===== src/rtl/alu_ctrl_seq.sv =====
// alu_ctrl_seq: registered ALU control unit with valid/ready handshake.
// Decodes ALUOp/Funct into the ALU Operation code (full RV32I R-type set)
// and sequences MUL_STEPS shift-add step beats for MUL.
// Optional feature macro: ALU_CTRL_ILLEGAL_TRAP_EN
//   defined   -> illegal decodes emit ILLEGAL (1111) and set sticky 'illegal'
//   undefined -> illegal decodes emit ADD (0010), 'illegal' tied low
module alu_ctrl_seq #(
  parameter int OP_W      = 4,                  // >= 4, upper bits zero-filled
  parameter int MUL_STEPS = 32,                 // >= 2
  parameter int STEP_W    = $clog2(MUL_STEPS)   // derived, do not override
) (
  input  logic              clk,
  input  logic              reset,
  input  logic              in_valid,
  output logic              in_ready,
  input  logic [3:0]        Funct,
  input  logic [1:0]        ALUOp,
  output logic              out_valid,
  input  logic              out_ready,
  output logic [OP_W-1:0]   Operation,
  output logic [STEP_W-1:0] step,
  output logic              out_last,
  output logic              illegal
);

  localparam logic [3:0] OP_AND     = 4'b0000;
  localparam logic [3:0] OP_OR      = 4'b0001;
  localparam logic [3:0] OP_ADD     = 4'b0010;
  localparam logic [3:0] OP_XOR     = 4'b0011;
  localparam logic [3:0] OP_SLL     = 4'b0100;
  localparam logic [3:0] OP_SRL     = 4'b0101;
  localparam logic [3:0] OP_SUB     = 4'b0110;
  localparam logic [3:0] OP_SLT     = 4'b0111;
  localparam logic [3:0] OP_SRA     = 4'b1000;
  localparam logic [3:0] OP_SLTU    = 4'b1001;
  localparam logic [3:0] OP_MULSTEP = 4'b1100;
  localparam logic [3:0] OP_ILLEGAL = 4'b1111;

  localparam logic [STEP_W-1:0] STEP_LAST = STEP_W'(MUL_STEPS - 1);
  localparam logic [STEP_W-1:0] STEP_ONE  = STEP_W'(1);

  typedef enum logic [0:0] {
    ST_IDLE  = 1'b0,
    ST_MULTI = 1'b1
  } state_e;

  // Decode result packed as {op[3:0], is_mul, is_illegal}.
  function automatic logic [5:0] decode(input logic [1:0] alu_op,
                                        input logic [3:0] funct);
    logic [5:0] res;
    res = {OP_ILLEGAL, 1'b0, 1'b1};
    case (alu_op)
      2'b00: res = {OP_ADD, 1'b0, 1'b0};
      2'b01: res = {OP_SUB, 1'b0, 1'b0};
      2'b10: begin
        case (funct)
          4'b0000: res = {OP_ADD,  1'b0, 1'b0};
          4'b1000: res = {OP_SUB,  1'b0, 1'b0};
          4'b0111: res = {OP_AND,  1'b0, 1'b0};
          4'b0110: res = {OP_OR,   1'b0, 1'b0};
          4'b0100: res = {OP_XOR,  1'b0, 1'b0};
          4'b0001: res = {OP_SLL,  1'b0, 1'b0};
          4'b0101: res = {OP_SRL,  1'b0, 1'b0};
          4'b1101: res = {OP_SRA,  1'b0, 1'b0};
          4'b0010: res = {OP_SLT,  1'b0, 1'b0};
          4'b0011: res = {OP_SLTU, 1'b0, 1'b0};
          default: res = {OP_ILLEGAL, 1'b0, 1'b1};
        endcase
      end
      2'b11: begin
        // funct7[5] (Funct[3]) does not distinguish MUL here
        if (funct[2:0] == 3'b000) begin
          res = {OP_MULSTEP, 1'b1, 1'b0};
        end else begin
          res = {OP_ILLEGAL, 1'b0, 1'b1};
        end
      end
      default: res = {OP_ILLEGAL, 1'b0, 1'b1};
    endcase
    return res;
  endfunction

  state_e              state_q, state_d;
  logic                out_valid_q, out_valid_d;
  logic [OP_W-1:0]     op_q, op_d;
  logic [STEP_W-1:0]   step_q, step_d;
  logic                last_q, last_d;

  logic [5:0]          dec_s;
  logic [3:0]          dec_op_s;
  logic                dec_mul_s;
  logic                dec_ill_s;
  logic                accept_s;
  logic                consume_s;

  // Decode the request and resolve how an illegal combination is reported.
  always_comb begin
    dec_s     = decode(ALUOp, Funct);
    dec_mul_s = dec_s[1];
    dec_ill_s = dec_s[0];
`ifdef ALU_CTRL_ILLEGAL_TRAP_EN
    dec_op_s  = dec_s[5:2];
`else
    dec_op_s  = dec_ill_s ? OP_ADD : dec_s[5:2];
`endif
  end

  assign in_ready  = (state_q == ST_IDLE) & (~out_valid_q | out_ready);
  assign accept_s  = in_valid & in_ready;
  assign consume_s = out_valid_q & out_ready;

  // State register plus the output registers.
  always_ff @(posedge clk or posedge reset) begin
    if (reset) begin
      state_q     <= ST_IDLE;
      out_valid_q <= 1'b0;
      op_q        <= '0;
      step_q      <= '0;
      last_q      <= 1'b0;
    end else begin
      state_q     <= state_d;
      out_valid_q <= out_valid_d;
      op_q        <= op_d;
      step_q      <= step_d;
      last_q      <= last_d;
    end
  end

  // Next-state logic: MUL enters MULTI, the consumed last beat leaves it.
  always_comb begin
    state_d = state_q;
    case (state_q)
      ST_IDLE: begin
        if (accept_s && dec_mul_s) begin
          state_d = ST_MULTI;
        end else begin
          state_d = ST_IDLE;
        end
      end
      ST_MULTI: begin
        if (consume_s && last_q) begin
          state_d = ST_IDLE;
        end else begin
          state_d = ST_MULTI;
        end
      end
      default: state_d = ST_IDLE;
    endcase
  end

  // Output register next values; everything holds while a beat is stalled.
  always_comb begin
    out_valid_d = out_valid_q;
    op_d        = op_q;
    step_d      = step_q;
    last_d      = last_q;
    case (state_q)
      ST_IDLE: begin
        if (accept_s) begin
          out_valid_d = 1'b1;
          op_d        = OP_W'(dec_op_s);
          step_d      = '0;
          last_d      = ~dec_mul_s;
        end else if (consume_s) begin
          out_valid_d = 1'b0;
        end else begin
          out_valid_d = out_valid_q;
        end
      end
      ST_MULTI: begin
        if (consume_s && last_q) begin
          out_valid_d = 1'b0;
        end else if (consume_s) begin
          step_d = step_q + STEP_ONE;
          last_d = ((step_q + STEP_ONE) == STEP_LAST);
        end else begin
          step_d = step_q;
        end
      end
      default: begin
        out_valid_d = 1'b0;
      end
    endcase
  end

  assign out_valid = out_valid_q;
  assign Operation = op_q;
  assign step      = step_q;
  assign out_last  = last_q;

`ifdef ALU_CTRL_ILLEGAL_TRAP_EN
  logic illegal_q, illegal_d;

  // Sticky illegal flag, set by the accept of an illegal decode.
  always_comb begin
    if (accept_s && dec_ill_s) begin
      illegal_d = 1'b1;
    end else begin
      illegal_d = illegal_q;
    end
  end

  // Illegal flag register, cleared only by reset.
  always_ff @(posedge clk or posedge reset) begin
    if (reset) begin
      illegal_q <= 1'b0;
    end else begin
      illegal_q <= illegal_d;
    end
  end

  assign illegal = illegal_q;
`else
  assign illegal = 1'b0;
`endif

endmodule


===== config.mk =====
export PLATFORM = asap7
export DESIGN_NAME = alu_ctrl_seq
export DESIGN_NICKNAME = d
export VERILOG_FILES = /design/src/rtl/alu_ctrl_seq.sv
export SDC_FILE = /design/constraint.sdc
export NUM_CORES = 1
export LEC_CHECK = 0
export ABC_AREA = 0
export BUFFER_PORTS_ARGS = -buffer_cell BUFx2_ASAP7_75t_R
export CAP_MARGIN = 20
export CORE_UTILIZATION = 53
export CORNER = BC
export CTS_CLUSTER_SIZE = 12
export DETAILED_ROUTE_END_ITERATION = 8
export PLACE_DENSITY = 0.81
export SYNTH_ARGS = -nofsm -noshare
export SYNTH_HDL_FRONTEND = slang
export SYNTH_SLANG_ARGS = --single-unit

===== constraint.sdc =====
# times in ps, capacitances in fF
create_clock -name clk -period 165 [get_ports clk]
set_input_delay 16.5 -clock clk [delete_from_list [all_inputs] [get_ports clk]]
set_output_delay 16.5 -clock clk [all_outputs]
set_load 2 [all_outputs]

===== asap7_excerpts/config.mk =====
# From asap7/config.mk (excerpt)
# A value set with ?= is a default, which the design's own settings replace.
export DONT_USE_CELLS          = *x1p*_ASAP7* *xp*_ASAP7*
export DONT_USE_CELLS          += SDF* ICG*
export IO_PLACER_H             ?= M4
export IO_PLACER_V             ?= M5
export PLACE_DENSITY ?= 0.60
export MIN_ROUTING_LAYER       ?= M2
export MIN_CLK_ROUTING_LAYER   ?= M4
export MAX_ROUTING_LAYER       ?= M7

===== asap7_excerpts/tech.lef =====
# From asap7/lef/asap7_tech_1x_201209.lef (excerpt)
LAYER M2
  TYPE ROUTING ;
  DIRECTION HORIZONTAL ;
  WIDTH 0.018 ;
  PITCH 0.045 0.036 ;
END M2
LAYER M3
  TYPE ROUTING ;
  DIRECTION VERTICAL ;
  PITCH 0.036 ;
  WIDTH 0.018 ;
END M3
LAYER M4
  TYPE ROUTING ;
  DIRECTION HORIZONTAL ;
  PITCH 0.048 ;
  WIDTH 0.024 ;
END M4
LAYER M5
  TYPE ROUTING ;
  DIRECTION VERTICAL ;
  PITCH 0.048 ;
  WIDTH 0.024 ;
END M5
LAYER M6
  TYPE ROUTING ;
  DIRECTION HORIZONTAL ;
  PITCH 0.064 ;
  WIDTH 0.032 ;
END M6
LAYER M7
  TYPE ROUTING ;
  DIRECTION VERTICAL ;
  PITCH 0.064 ;
  WIDTH 0.032 ;
  TYPE ROUTING ;
  DIRECTION VERTICAL ;
END M7
# From asap7/lef/asap7sc7p5t_28_R_1x_220121a.lef (excerpt)
SITE asap7sc7p5t
  CLASS CORE ;
  SIZE 0.054 BY 0.270 ;
END asap7sc7p5t

===== asap7_excerpts/setRC.tcl =====
# From asap7/setRC.tcl (excerpt)
# Resistance in kohm and capacitance in fF, per um of wire. Final timing uses extracted values instead.
set_layer_rc -layer M2 -resistance 4.62311E-02 -capacitance 1.84542E-01
set_layer_rc -layer M3 -resistance 3.63251E-02 -capacitance 1.53955E-01
set_layer_rc -layer M4 -resistance 2.03083E-02 -capacitance 1.89434E-01
set_layer_rc -layer M5 -resistance 1.93005E-02 -capacitance 1.71593E-01
set_layer_rc -layer M6 -resistance 1.18619E-02 -capacitance 1.76146E-01
set_layer_rc -layer M7 -resistance 1.25311E-02 -capacitance 1.47030E-01
set_wire_rc -signal -resistance 3.23151E-02 -capacitance 1.73323E-01
set_wire_rc -clock -resistance 5.13971E-02 -capacitance 1.44549E-01

===== asap7_excerpts/cells.lib =====
/* An excerpt, not the whole library; the values are those that the flow read. It holds, for a
   selection of cell families, the type with the most total area after synthesis of run 1. Some
   cells of the worst setup path after layout of run 1 are included. Some of that path's arcs have
   their delay table, in full. Where several tables fit an arc's edges, the slowest sets its delay;
   tables that set no delay on this path are left out. Further tables are examples, with their first
   few index points only. Units and nominal conditions, the same in each file, are given once. Other
   cells, attributes and tables are omitted. */
/* asap7/lib/NLDM/asap7sc7p5t_AO_RVT_FF_nldm_211120.lib.gz */
library (asap7sc7p5t_AO_RVT_FF_nldm_211120) {
  delay_model : table_lookup;
  capacitive_load_unit (1,ff);
  leakage_power_unit : "1pW";
  time_unit : "1ps";
  voltage_unit : "1V";
  nom_temperature : 0;
  nom_voltage : 0.77;
  operating_conditions (PVT_0P77V_0C) {
    process : 1;
    temperature : 0;
    voltage : 0.77;
  }
  lu_table_template (delay_template_7x7_x1) {
    variable_1 : input_net_transition;
    variable_2 : total_output_net_capacitance;
  }
  cell (AO21x1_ASAP7_75t_R) {
    area : 0.08748;
    leakage_power () {
      value : 82.0151;
    }
    pin (Y) {
      direction : output;
      function : "(A1 * A2) + (B)";
    }
    pin (A1) {
      direction : input;
      capacitance : 0.620008;
    }
    pin (A2) {
      direction : input;
      capacitance : 0.634173;
    }
    pin (B) {
      direction : input;
      capacitance : 0.634463;
    }
  }
  cell (AO221x1_ASAP7_75t_R) {
    area : 0.1458;
    pin (Y) {
      direction : output;
      function : "(A1 * A2) + (B1 * B2) + (C)";
      timing () {
        related_pin : "A1";
        timing_sense : positive_unate;
        timing_type : combinational;
        when : "(A2 * !B1 * !B2 * !C)";
        cell_rise (delay_template_7x7_x1) {
          index_1 ("5, 10, 20, 40, 80, 160, 320");
          index_2 ("0.72, 1.44, 2.88, 5.76, 11.52, 23.04, 46.08");
          values ( \
            "19.8954, 22.4486, 26.8362, 34.8002, 50.096, 80.3609, 140.728", \
            "21.2331, 23.7897, 28.1903, 36.1575, 51.4489, 81.7186, 142.086", \
            "24.2668, 26.8135, 31.1992, 39.1627, 54.4565, 84.7277, 145.097", \
            "29.4002, 31.9914, 36.3843, 44.3529, 59.6784, 89.959, 150.341", \
            "36.5042, 39.1079, 43.5215, 51.5356, 66.9497, 97.2468, 157.639", \
            "46.2505, 49.058, 53.6182, 61.645, 76.9626, 107.578, 168.146", \
            "59.3909, 62.5544, 67.3898, 75.5694, 90.8972, 121.16, 181.65" \
          );
        }
      }
    }
    pin (A1) {
      direction : input;
      capacitance : 0.524398;
    }
    pin (A2) {
      direction : input;
      capacitance : 0.490212;
    }
    pin (B1) {
      direction : input;
      capacitance : 0.570435;
    }
    pin (B2) {
      direction : input;
      capacitance : 0.537586;
    }
    pin (C) {
      direction : input;
      capacitance : 0.534412;
    }
  }
}
/* asap7/lib/NLDM/asap7sc7p5t_INVBUF_RVT_FF_nldm_220122.lib.gz */
library (asap7sc7p5t_INVBUF_RVT_FF_nldm_211120) {
  power_lut_template (power_template_7x7_x1) {
    variable_1 : input_transition_time;
    variable_2 : total_output_net_capacitance;
  }
  cell (INVx1_ASAP7_75t_R) {
    area : 0.04374;
    leakage_power () {
      value : 32.6162;
    }
    pin (Y) {
      direction : output;
      function : "!A";
      internal_power () {
        related_pin : "A";
        rise_power (power_template_7x7_x1) {
          index_1 ("5, 10, 20");
          index_2 ("0.72, 1.44");
          values ( \
            "0.156114, 0.160783", \
            "0.150311, 0.153121", \
            "0.152338, 0.153436" \
          );
        }
      }
    }
    pin (A) {
      direction : input;
      capacitance : 0.683716;
    }
  }
}
/* asap7/lib/NLDM/asap7sc7p5t_OA_RVT_FF_nldm_211120.lib.gz */
library (asap7sc7p5t_OA_RVT_FF_nldm_211120) {
  lu_table_template (delay_template_7x7_x1) {
    variable_1 : input_net_transition;
    variable_2 : total_output_net_capacitance;
  }
  cell (OA21x2_ASAP7_75t_R) {
    area : 0.10206;
    leakage_power () {
      value : 118.393;
    }
    pin (Y) {
      direction : output;
      function : "(A1 * B) + (A2 * B)";
      timing () {
        related_pin : "B";
        timing_sense : positive_unate;
        timing_type : combinational;
        when : "(A1 * !A2)";
        cell_rise (delay_template_7x7_x1) {
          index_1 ("5, 10, 20, 40, 80, 160, 320");
          index_2 ("1.44, 2.88, 5.76, 11.52, 23.04, 46.08, 92.16");
          values ( \
            "16.2206, 18.7715, 23.1502, 31.1067, 46.4611, 76.8978, 137.659", \
            "17.1387, 19.688, 24.067, 32.0298, 47.3849, 77.8255, 138.587", \
            "18.9316, 21.4773, 25.8598, 33.8223, 49.1643, 79.6105, 140.368", \
            "21.713, 24.3251, 28.7729, 36.8195, 52.1936, 82.6403, 143.418", \
            "25.7161, 28.3808, 32.8934, 40.9589, 56.4464, 86.9932, 147.727", \
            "31.0501, 33.8855, 38.5195, 46.6284, 62.1785, 92.6434, 153.608", \
            "37.5161, 40.666, 45.6937, 54.1401, 69.7116, 100.244, 161.192" \
          );
        }
      }
    }
    pin (A1) {
      direction : input;
      capacitance : 0.618357;
    }
    pin (A2) {
      direction : input;
      capacitance : 0.64849;
    }
    pin (B) {
      direction : input;
      capacitance : 0.636321;
    }
  }
}
/* asap7/lib/NLDM/asap7sc7p5t_SIMPLE_RVT_FF_nldm_211120.lib.gz */
library (asap7sc7p5t_SIMPLE_RVT_FF_nldm_250407) {
  cell (NOR2x1_ASAP7_75t_R) {
    area : 0.08748;
    cell_leakage_power : 45.8729;
    leakage_power () {
      value : 45.8729;
    }
    pin (Y) {
      direction : output;
      function : "(!A * !B)";
    }
    pin (A) {
      direction : input;
      capacitance : 1.08944;
    }
    pin (B) {
      direction : input;
      capacitance : 1.10419;
    }
  }
}
/* asap7/lib/NLDM/asap7sc7p5t_SEQ_RVT_FF_nldm_220123.lib */
library (asap7sc7p5t_SEQ_RVT_FF_nldm_220123) {
  power_lut_template (passive_power_template_7x1) {
    variable_1 : input_transition_time;
  }
  cell (DFFASRHQNx1_ASAP7_75t_R) {
    area : 0.37908;
    leakage_power () {
      value : 190.671;
    }
    pin (QN) {
      direction : output;
      function : "IQN";
    }
    pin (CLK) {
      direction : input;
      capacitance : 0.503152;
      internal_power () {
        when : "(!D * !RESETN * !SETN * !QN)";
        rise_power (passive_power_template_7x1) {
          index_1 ("5, 10");
          values ( \
            "0.3345, 0.32966" \
          );
        }
      }
    }
    pin (D) {
      direction : input;
      capacitance : 0.623429;
    }
    pin (RESETN) {
      direction : input;
      capacitance : 0.802909;
    }
    pin (SETN) {
      direction : input;
      capacitance : 1.16446;
    }
    ff (IQN,IQNN) {
      clear : "!SETN";
      clocked_on : "CLK";
      next_state : "!D";
      preset : "!RESETN";
    }
  }
}

### Use of the excerpt's cells after synthesis of run 1

Instances and area:

| library cell | number | total area (um^2) |
|---|---|---|
| DFFASRHQNx1 | 12 | 4.549 |
| INVx1 | 19 | 0.831 |
| OA21x2 | 7 | 0.714 |
| AO21x1 | 8 | 0.700 |
| NOR2x1 | 6 | 0.525 |
| AO221x1 | 2 | 0.292 |
| other types (22) | 43 | 4.520 |
| total | 97 | 12.131 |

### Worst setup path after layout of run 1, arc by arc

Extracted parasitics: loads include the wires, and delays are computed at the effective capacitance, not at the whole load.

| launch | value |
|---|---|
| path type | register to register |
| launch clock arrival | 30.0 ps |

Arc by arc:

| library cell | pins | edges | wire delay to the input (ps) | input transition (ps) | fanout | load capacitance (fF) | arc delay (ps) |
|---|---|---|---|---|---|---|---|
| DFFASRHQNx1 | CLK to QN | rise to fall | 0.0 | 17.0 | 2 | 1.28 | 43.0 |
| BUFx3 | A to Y | fall to fall | 0.0 | 17.9 | 6 | 5.45 | 19.9 |
| NAND2x1 | A to Y | fall to rise | 0.6 | 13.3 | 2 | 2.22 | 14.6 |
| AO21x1 | B to Y | rise to rise | 0.2 | 19.2 | 6 | 4.49 | 23.8 |
| AO221x1 | A1 to Y | rise to rise | 0.8 | 30.9 | 1 | 0.73 | 27.1 |
| OA21x2 | B to Y | rise to rise | 0.1 | 10.0 | 1 | 0.79 | 16.0 |

| end of the path | value |
|---|---|
| arrival | 176.2 ps |
| required time | 181.8 ps |
| path slack | 5.7 ps |

==> impl_metrics.ini, run 1 <==
[power_and_ir_drop]
vdd_drop_max_v = 0.00553
power_leakage_nw = 8.47
power_density_nw_per_um2 = 15900
p_int_w = 0.000173
power_frac_comb_pct = 30.4
swShare_pct = 32.0
p_switching_w = 0.0000813
p_clk_share_pct = 34.7
power_frac_seq_pct = 34.9

[yosys]
ys_ff_latch = 12
synth_top_area_share_pct = 37.5
ys_seq_area_share_pct = 37.5
synth_cells = 97
synth.cell_area_um2 = 12.1
yosys.area.top_type = DFFASRHQNx1
yosys_warnings = 1
synth.distinct_cells = 28
syn_area_per_cell_um2 = 0.125
synth.area.top_cells = DFFASRHQNx1 (37%), INVx1 (6.9%), OA21x2 (5.9%)

[cells_and_area]
nNetsFinal = 151
mostFrequentLayoutCells = BUFx2 (26), INVx1 (19), DFFASRHQNx1 (12), TIEHIx1 (12), BUFx3 (9)
layout-drive-gt1-share_pct = 39.3
diodes = 0
areaGrowthSynthToFinish_pct = 32.1
layout_commonest_cell = BUFx2
fin_area_um2 = 16.0

[placement]
portBuffers = 21
place.gp.congestion = 0.482
hpwl_um = 188
place_area_um2 = 15.5
dp_slack_ps = 9.83

[detailed_routing]
dr.pass1.iters = 2
initialDrtViolationCount = 20
vias = 1024
via_per_inst = 5.89
drt-total-wl_um = 246
remaining_drc_errors = 0
wl_m2_um = 87
m3WireLength_um = 115
antenna_left = 0
post_drt_wl_per_cell_um = 1.41
dr_wl_m4_um = 27

[sta]
setup-tns-final_ps = 0
tightestPinTransition_ps = 75.7
period_needed_ps = 159
fmax_ghz = 6.28
rsz0062_at_grt = no
drv_slew = 0
finalCritPeriodShare_pct = 96.6
slew_headroom_pct = 76.4
report.final.setup_viol = 0
hold_viol = 0
finClkSkew_ps = 2.14
timing.final.ws_setup_ps = 5.67

[die]
die_w_um = 6.78
die_h_um = 6.78
die_area_um2 = 46.0
start_util_pct = 55.6
core_area_um2 = 21.8
num_rows = 17
io_pins = 23

[clock_tree]
cts_tree = built
htreeDepth = 1
clockBufferDepth = 2
cts_root_buf = BUFx2
cts_setup_buffers = 0
cts_sinks = 12
cts_resized = 0
clkLatencyLatePin_ps = 30
cts.reportedPaths.clkPinSlew_ps = 17
cts-buffers-inserted = 3

[job]
drv_cap = 0

[outcome]
status = finished clean

[critical_path]
cp_data_required_time_ps = 182
endpoint_kind = flip-flop
crit_fanout = 6
critPathArrivalTime_ps = 176
worstSetupPathType = reg2reg
worstSetupStartpointType = flip-flop

[min_path]
holdCritPathClass = in2reg

[global_route]
grt_pass1_wl_um = 401
grt-ovfl-total = 0
grt_pass1_vias = 958
grt_usage_pct = 7.05
grt_max_degree = 13
## worst max-delay path: stages (launching register included)
cell         delay [ps]
DFFASRHQNx1          43
BUFx3                20
NAND2x1              15
AO21x1               24
AO221x1              27
OA21x2               16
## Yosys cell counts, drive strengths merged
library cell,instances
OR4,3
OAI21,5
INV,19
AO221,2
AO22,2
BUF,4
TIELO,1
NOR2,6
AND2,1
DFFASRHQN,12
AO21,8
AND4,3
OAI22,2
OR2,3
TIEHI,1
NAND2,2
OR5,1
OA21,7
OA211,4
AND3,4
OR3,5
XNOR2,1
AND5,1
## kinds of logic after synthesis
family | synth area share, %
other cells | 0.721
compound gates | 27.3
flops | 37.5
buf+inv | 10.5
simple gates | 22.7
xor+xnor | 1.32
## metal layers
metal / up-vias / GRT usage, % / share of wire (%)
M7: - / 0 / 0
M6: 0 / 0 / 0
M5: 0 / 3.35 / 6.1
M4: 17 / 2.89 / 11
M3: 69 / 12.8 / 47
M2: 531 / 15.8 / 35
M1: 407 / - / -
## path summary, 6_finish.rpt
kind | cells after the start | startpoint | endpoint | slack, ps
min in group asynchronous | 3 | reset | Operation[3] | 12
max reg2reg | 5 | state_q | step[3] | 6
max in group asynchronous | 3 | reset | step[3] | 138
max | 5 | state_q | step[3] | 6
min | 3 | out_ready | out_valid | 8
min reg2reg | 1 | Operation[0] | Operation[0] | 39
## power groups by stage
stage	Combinational, W	Sequential, W	Clock [W]
floorplan	0.0000531	0.0000908	0
global placement	0.0000751	0.0000906	0
detailed placement	0.0000758	0.0000908	0
CTS	0.0000772	0.0000887	0.0000894
global route	0.0000806	0.0000890	0.0000936
finish	0.0000773	0.0000887	0.0000883
## state kept, by name, summed over array words and instances, names as in the netlist
signal / cells
state_q: 1
step: 5
out_valid: 1
Operation: 4
out_last: 1
## stage by stage
| stage | utilization (%) | power [W] | hold WS (ps) | std cells |
|---|---|---|---|---|
| after detailed placement | 71.0 | 0.000167 | 33.6 | 168 |
| after floorplan | - | 0.000144 | 17.6 | 108 |
| final | 73.5 | 0.000254 | 8.09 | 174 |
| after CTS | 73.5 | 0.000255 | 7.43 | 174 |
| after global placement | 71.0 | 0.000166 | 33.1 | 168 |
| after global routing | 73.5 | 0.000263 | 6.55 | 174 |
## repair_timing
item | in CTS | in global routing
hold endpoints to repair | 2 | 0
setup endpoints to repair | 0 | 0
hold buffers | 2 | 0
## area by class of cell
class,count,area (um2)
clock buffers,4,0.394
fillers,125,5.79
inverters,19,0.831
multi-input cells,60,6.23
flip-flops and latches,12,4.55
well taps,34,0.991
tie cells,13,0.569
repair buffers,32,2.46
(Power assumes the default switching activity.)
==> run 2: changes to the inputs <==
--- a/config.mk
+++ b/config.mk
@@ -12,6 +12,7 @@
 export CORNER = BC
 export CTS_CLUSTER_SIZE = 12
 export DETAILED_ROUTE_END_ITERATION = 8
+export MAX_ROUTING_LAYER = M5
 export PLACE_DENSITY = 0.81
 export SYNTH_ARGS = -nofsm -noshare
 export SYNTH_HDL_FRONTEND = slang
==> run 2 against run 1 <==
Non-clock buffer count down 2. Worst setup slack better by 3.4 ps. Routed wire length down 2.4%. Clock power up 2%. Final cell count down 1.1%. Critical path depth up 1. Power up 0.13%. Sequential power about the same. First-iteration DRC count up 60%. Via count up 0.78%. Critical path type unchanged. Largest cell class unchanged. Largest power group is now the clock network.
==> impl_metrics.ini, run 2 (same netlist as run 1, synthesis figures left out) <==
[outcome]
status = finished clean

[sta]
fmax_ghz = 6.41
tightestPinTransition_ps = 75.2
slew_headroom_pct = 76.5
finalCritPeriodShare_pct = 94.5
rsz0062_at_grt = no
period_needed_ps = 156
setup-tns-final_ps = 0
report.final.setup_viol = 0
finClkSkew_ps = 2.24
drv_slew = 0
hold_viol = 0

[critical_path]
reg2reg_to = Operation[1]
worstSetupPathType = reg2reg
r2r_slack_ps = 9
cpMaxStageDelayCell = DFFASRHQNx1
worstSetupStartpointType = flip-flop
cpPeakStageDelay_ps = 43
critPathArrivalTime_ps = 173
r2r_cells = 6
crit_fanout = 6
path_common_cell = BUFx3
cp_cell_sequence = BUFx3 > NAND2x1 > AO21x1 > BUFx3 > NOR2x1 > AO22x1
rr_startpoint = state_q
endpoint_kind = flip-flop
cp_data_required_time_ps = 182
crit_path_start = state_q

[clock_tree]
clkLatencyLatePin_ps = 31
cts_tree = built
cts_root_buf = BUFx2
cts.reportedPaths.clkPinSlew_ps = 18
cts_resized = 0
clockBufferDepth = 2
cts_sinks = 12
htreeDepth = 1
ctsHoldBuffers = 0
cts_setup_buffers = 0
cts-buffers-inserted = 3

[cells_and_area]
largest_register_ffs = 5
nNetsFinal = 149
post-route-util_pct = 72.8
layout_commonest_cell = BUFx2
mostFrequentLayoutCells = BUFx2 (24), INVx1 (19), DFFASRHQNx1 (12), TIEHIx1 (12), BUFx3 (9)
areaGrowthSynthToFinish_pct = 30.9
diodes = 0
layout-drive-gt1-share_pct = 38.4
final_cells = 172

[placement]
hpwl_um = 189
portBuffers = 21
place.gp.congestion = 0.521
dp_cells = 168

[detailed_routing]
dr.pass1.iters = 2
initialDrtViolationCount = 32
antenna_left = 0
post_drt_wl_per_cell_um = 1.40
remaining_drc_errors = 0
via_per_inst = 6.00
vias = 1032
drt-total-wl_um = 240

[die]
die_area_um2 = 46.0
io_pins = 23
num_rows = 17
die_w_um = 6.78
start_util_pct = 55.6
die_h_um = 6.78
core_area_um2 = 21.8

[min_path]
holdCritPathClass = in2async

[global_route]
grt_pass1_vias = 981
grt_usage_pct = 9.41
grt_pass1_wl_um = 413
grt-ovfl-total = 0
grt_max_degree = 13

[job]
drv_cap = 0

[power_and_ir_drop]
power_w = 0.000255
power_density_nw_per_um2 = 16000
power_leakage_nw = 8.38
vdd_drop_max_v = 0.00798
## run 2: final cells by class
| class | instances | area [um2] |
|---|---|---|
| tie | 13 | 0.569 |
| tap | 34 | 0.991 |
| inverter | 19 | 0.831 |
| clock buffer | 4 | 0.394 |
| sequential | 12 | 4.55 |
| fill | 120 | 5.93 |
| multi-input combinational | 60 | 6.23 |
| timing repair buffer | 30 | 2.32 |
## run 2: layer usage
layer	vias to the layer above	track usage, %	wire (um)
M3	61	13.4	113
M6	0	-	0
M4	16	1.83	18
M1	403	-	-
M2	552	17.5	98
M7	-	-	0
M5	0	2.76	9
## run 2: worst max path at each step
stage | depth (start not counted) | slack, ps | to
after floorplan | 4 | 6 | out_last
after global placement | 4 | 13 | Operation[2]
after detailed placement | 4 | 11 | Operation[2]
after CTS | 4 | 10 | out_last
after global routing | 5 | 4 | step[3]
final | 6 | 9 | Operation[1]
## run 2: stage by stage
step	setup WS [ps]	hold WS, ps	cell area (um2)
global placement	13.1	33.2	15.5
detailed placement	11.2	34.3	15.5
finish	9.04	0.0107	15.9
CTS	9.92	0.497	15.9
floorplan	6.06	17.6	12.6
global route	4.32	0.418	15.9
## run 2: critical path, delay by kind of cell (launching register included)
| kind | cells | cell delay, ps |
|---|---|---|
| buf+inv | 2 | 38 |
| simple gates | 2 | 17 |
| flops | 1 | 43 |
| compound gates | 2 | 42 |
## run 2: where the power goes
group           total, W  internal (W)  switching (W)
sequential     0.0000889     0.0000840     0.00000484
clock          0.0000898     0.0000515      0.0000383
combinational  0.0000760     0.0000367      0.0000393
total           0.000255      0.000172      0.0000824
==> run 3: changes to the inputs <==
--- a/config.mk
+++ b/config.mk
@@ -13,7 +13,7 @@
 export CTS_CLUSTER_SIZE = 12
 export DETAILED_ROUTE_END_ITERATION = 8
 export MAX_ROUTING_LAYER = M5
-export PLACE_DENSITY = 0.81
+export PLACE_DENSITY_LB_ADDON = 0.3
 export SYNTH_ARGS = -nofsm -noshare
 export SYNTH_HDL_FRONTEND = slang
 export SYNTH_SLANG_ARGS = --single-unit
==> run 3 against run 2 <==
Final cell count grew 0.58%. The run now ends with hold timing unresolved. Largest cell class unchanged. Power is essentially flat. Global-route usage shrank 0.56 points. Sequential share of layout area shrank 0.13 points. Fmax grew 2.2%. Highest routed layer unchanged. Clock power is essentially flat.
==> impl_metrics.ini, run 3 (same netlist as run 1, synthesis figures left out) <==
[cells_and_area]
areaGrowthSynthToFinish_pct = 31.5
diodes = 0
fin_area_um2 = 16.0
largest_register_ffs = 5
nNetsFinal = 150
mostFrequentLayoutCells = BUFx2 (25), INVx1 (19), DFFASRHQNx1 (12), TIEHIx1 (12), BUFx3 (9)
layout-drive-gt1-share_pct = 38.8
layout_commonest_cell = BUFx2
n_fill_cell = 116

[detailed_routing]
remaining_drc_errors = 0
dr.pass1.iters = 2
post_drt_wl_per_cell_um = 1.39
initialDrtViolationCount = 13
vias = 1015
antenna_left = 0
via_per_inst = 5.87
drt-total-wl_um = 240

[sta]
tightestPinTransition_ps = 73.2
report.final.setup_viol = 0
rsz0062_at_grt = no
slew_headroom_pct = 77.1
finalCritPeriodShare_pct = 92.5
finClkSkew_ps = 2.24
timing.final.ws_setup_ps = 12.4
setup-tns-final_ps = 0
fmax_ghz = 6.55
hold_ws_ps = -0.0125
drv_slew = 0
period_needed_ps = 153
hold_viol = 1

[critical_path]
crit_fanout = 6
cpMaxStageDelayCell = DFFASRHQNx1
crit_family = simple AND/OR/NAND/NOR gates
cp_cell_sequence = BUFx3 > INVx1 > AND4x1 > AND3x1 > AO21x1
worstSetupPathType = reg2reg
cpPeakStageDelay_ps = 43
worstSetupStartpointType = flip-flop
path_buf_inv = 2
cp_data_required_time_ps = 183
endpoint_kind = flip-flop
critPathArrivalTime_ps = 171

[global_route]
grt-ovfl-total = 0
grt_pass1_vias = 954
grt_pass1_wl_um = 391
grt_max_degree = 13
grt_usage_pct = 8.85

[outcome]
violations = hold timing
status = complete, but fails checks

[clock_tree]
clkLatencyLatePin_ps = 31
htreeDepth = 1
cts_setup_buffers = 0
ctsHoldBuffers = 1
cts-buffers-inserted = 3
cts.reportedPaths.clkPinSlew_ps = 17
cts_sinks = 12
cts_root_buf = BUFx2
cts_tree = built
clockBufferDepth = 2
cts_resized = 0

[power_and_ir_drop]
p_switching_w = 0.0000822
vdd_drop_max_v = 0.00889
power_density_nw_per_um2 = 16000
p_int_w = 0.000173
power_frac_seq_pct = 34.7
swShare_pct = 32.3
power_leakage_nw = 8.42
power_frac_comb_pct = 30.1
p_clk_share_pct = 35.1

[placement]
place_area_um2 = 15.5
dp_slack_ps = 14.6
portBuffers = 21
hpwl_um = 189
place.gp.congestion = 0.531

[die]
start_util_pct = 55.6
core_area_um2 = 21.8
die_w_um = 6.78
num_rows = 17
die_h_um = 6.78
die_area_um2 = 46.0
io_pins = 23

[min_path]
holdCritPathClass = in2reg

[job]
drv_cap = 0
==> run 3: changes by cell type in the layout (fill, tap and decap cells not counted), sizes merged <==
cell	change
BUF	+1
==> run 3: layout make-up <==
| cell class | count | area, um2 | area share (%) |
|---|---|---|---|
| multi-input combinational | 60 | 6.23 | 39.0 |
| timing repair buffer | 31 | 2.39 | 15.0 |
| clock buffer | 4 | 0.394 | 2.47 |
| inverter | 19 | 0.831 | 5.21 |
| tie | 13 | 0.569 | 3.56 |
| tap | 34 | 0.991 | 6.22 |
| sequential | 12 | 4.55 | 28.5 |
==> run 3: metal layers <==
metal	wire length [um]	global-route usage, %
M2	100	15.7
M3	112	13.0
M4	18	2.41
M5	9	2.27
M6	0	-
M7	0	-
==> run 3: power groups by stage <==
stage | clock network (W) | logic [W] | registers (W)
floorplan | 0 | 0.0000531 | 0.0000908
global placement | 0 | 0.0000751 | 0.0000906
detailed placement | 0 | 0.0000759 | 0.0000907
CTS | 0.0000898 | 0.0000767 | 0.0000886
global route | 0.0000928 | 0.0000802 | 0.0000888
finish | 0.0000896 | 0.0000768 | 0.0000886
==> run 3: worst paths after layout <==
kind	start	end	slack, ps	depth (start not counted)
max	state_q	step[2]	12	5
max in group asynchronous	reset	Operation[0]	139	3
min	in_valid	out_valid	-0.01	3
min reg2reg	Operation[0]	Operation[0]	39	1
max reg2reg	state_q	step[2]	12	5
min in group asynchronous	reset	Operation[2]	12	3
==> run 3: per-stage QoR <==
stage,utilization (%),total power [W],cells,hold WS (ps)
6_report,73.1,0.000255,173,-0.0125
4_1_cts,73.1,0.000255,173,0.260
3_3_place_gp,71.0,0.000166,168,33.2
5_1_grt,73.1,0.000262,173,0.282
2_1_floorplan,-,0.000144,108,17.6
3_5_place_dp,71.0,0.000167,168,33.2
==> run 3: worst register-to-register path, stage delays in order, from the launching register on <==
cell	delay [ps]
DFFASRHQNx1	43
BUFx3	20
INVx1	10
AND4x1	34
AND3x1	22
AO21x1	11
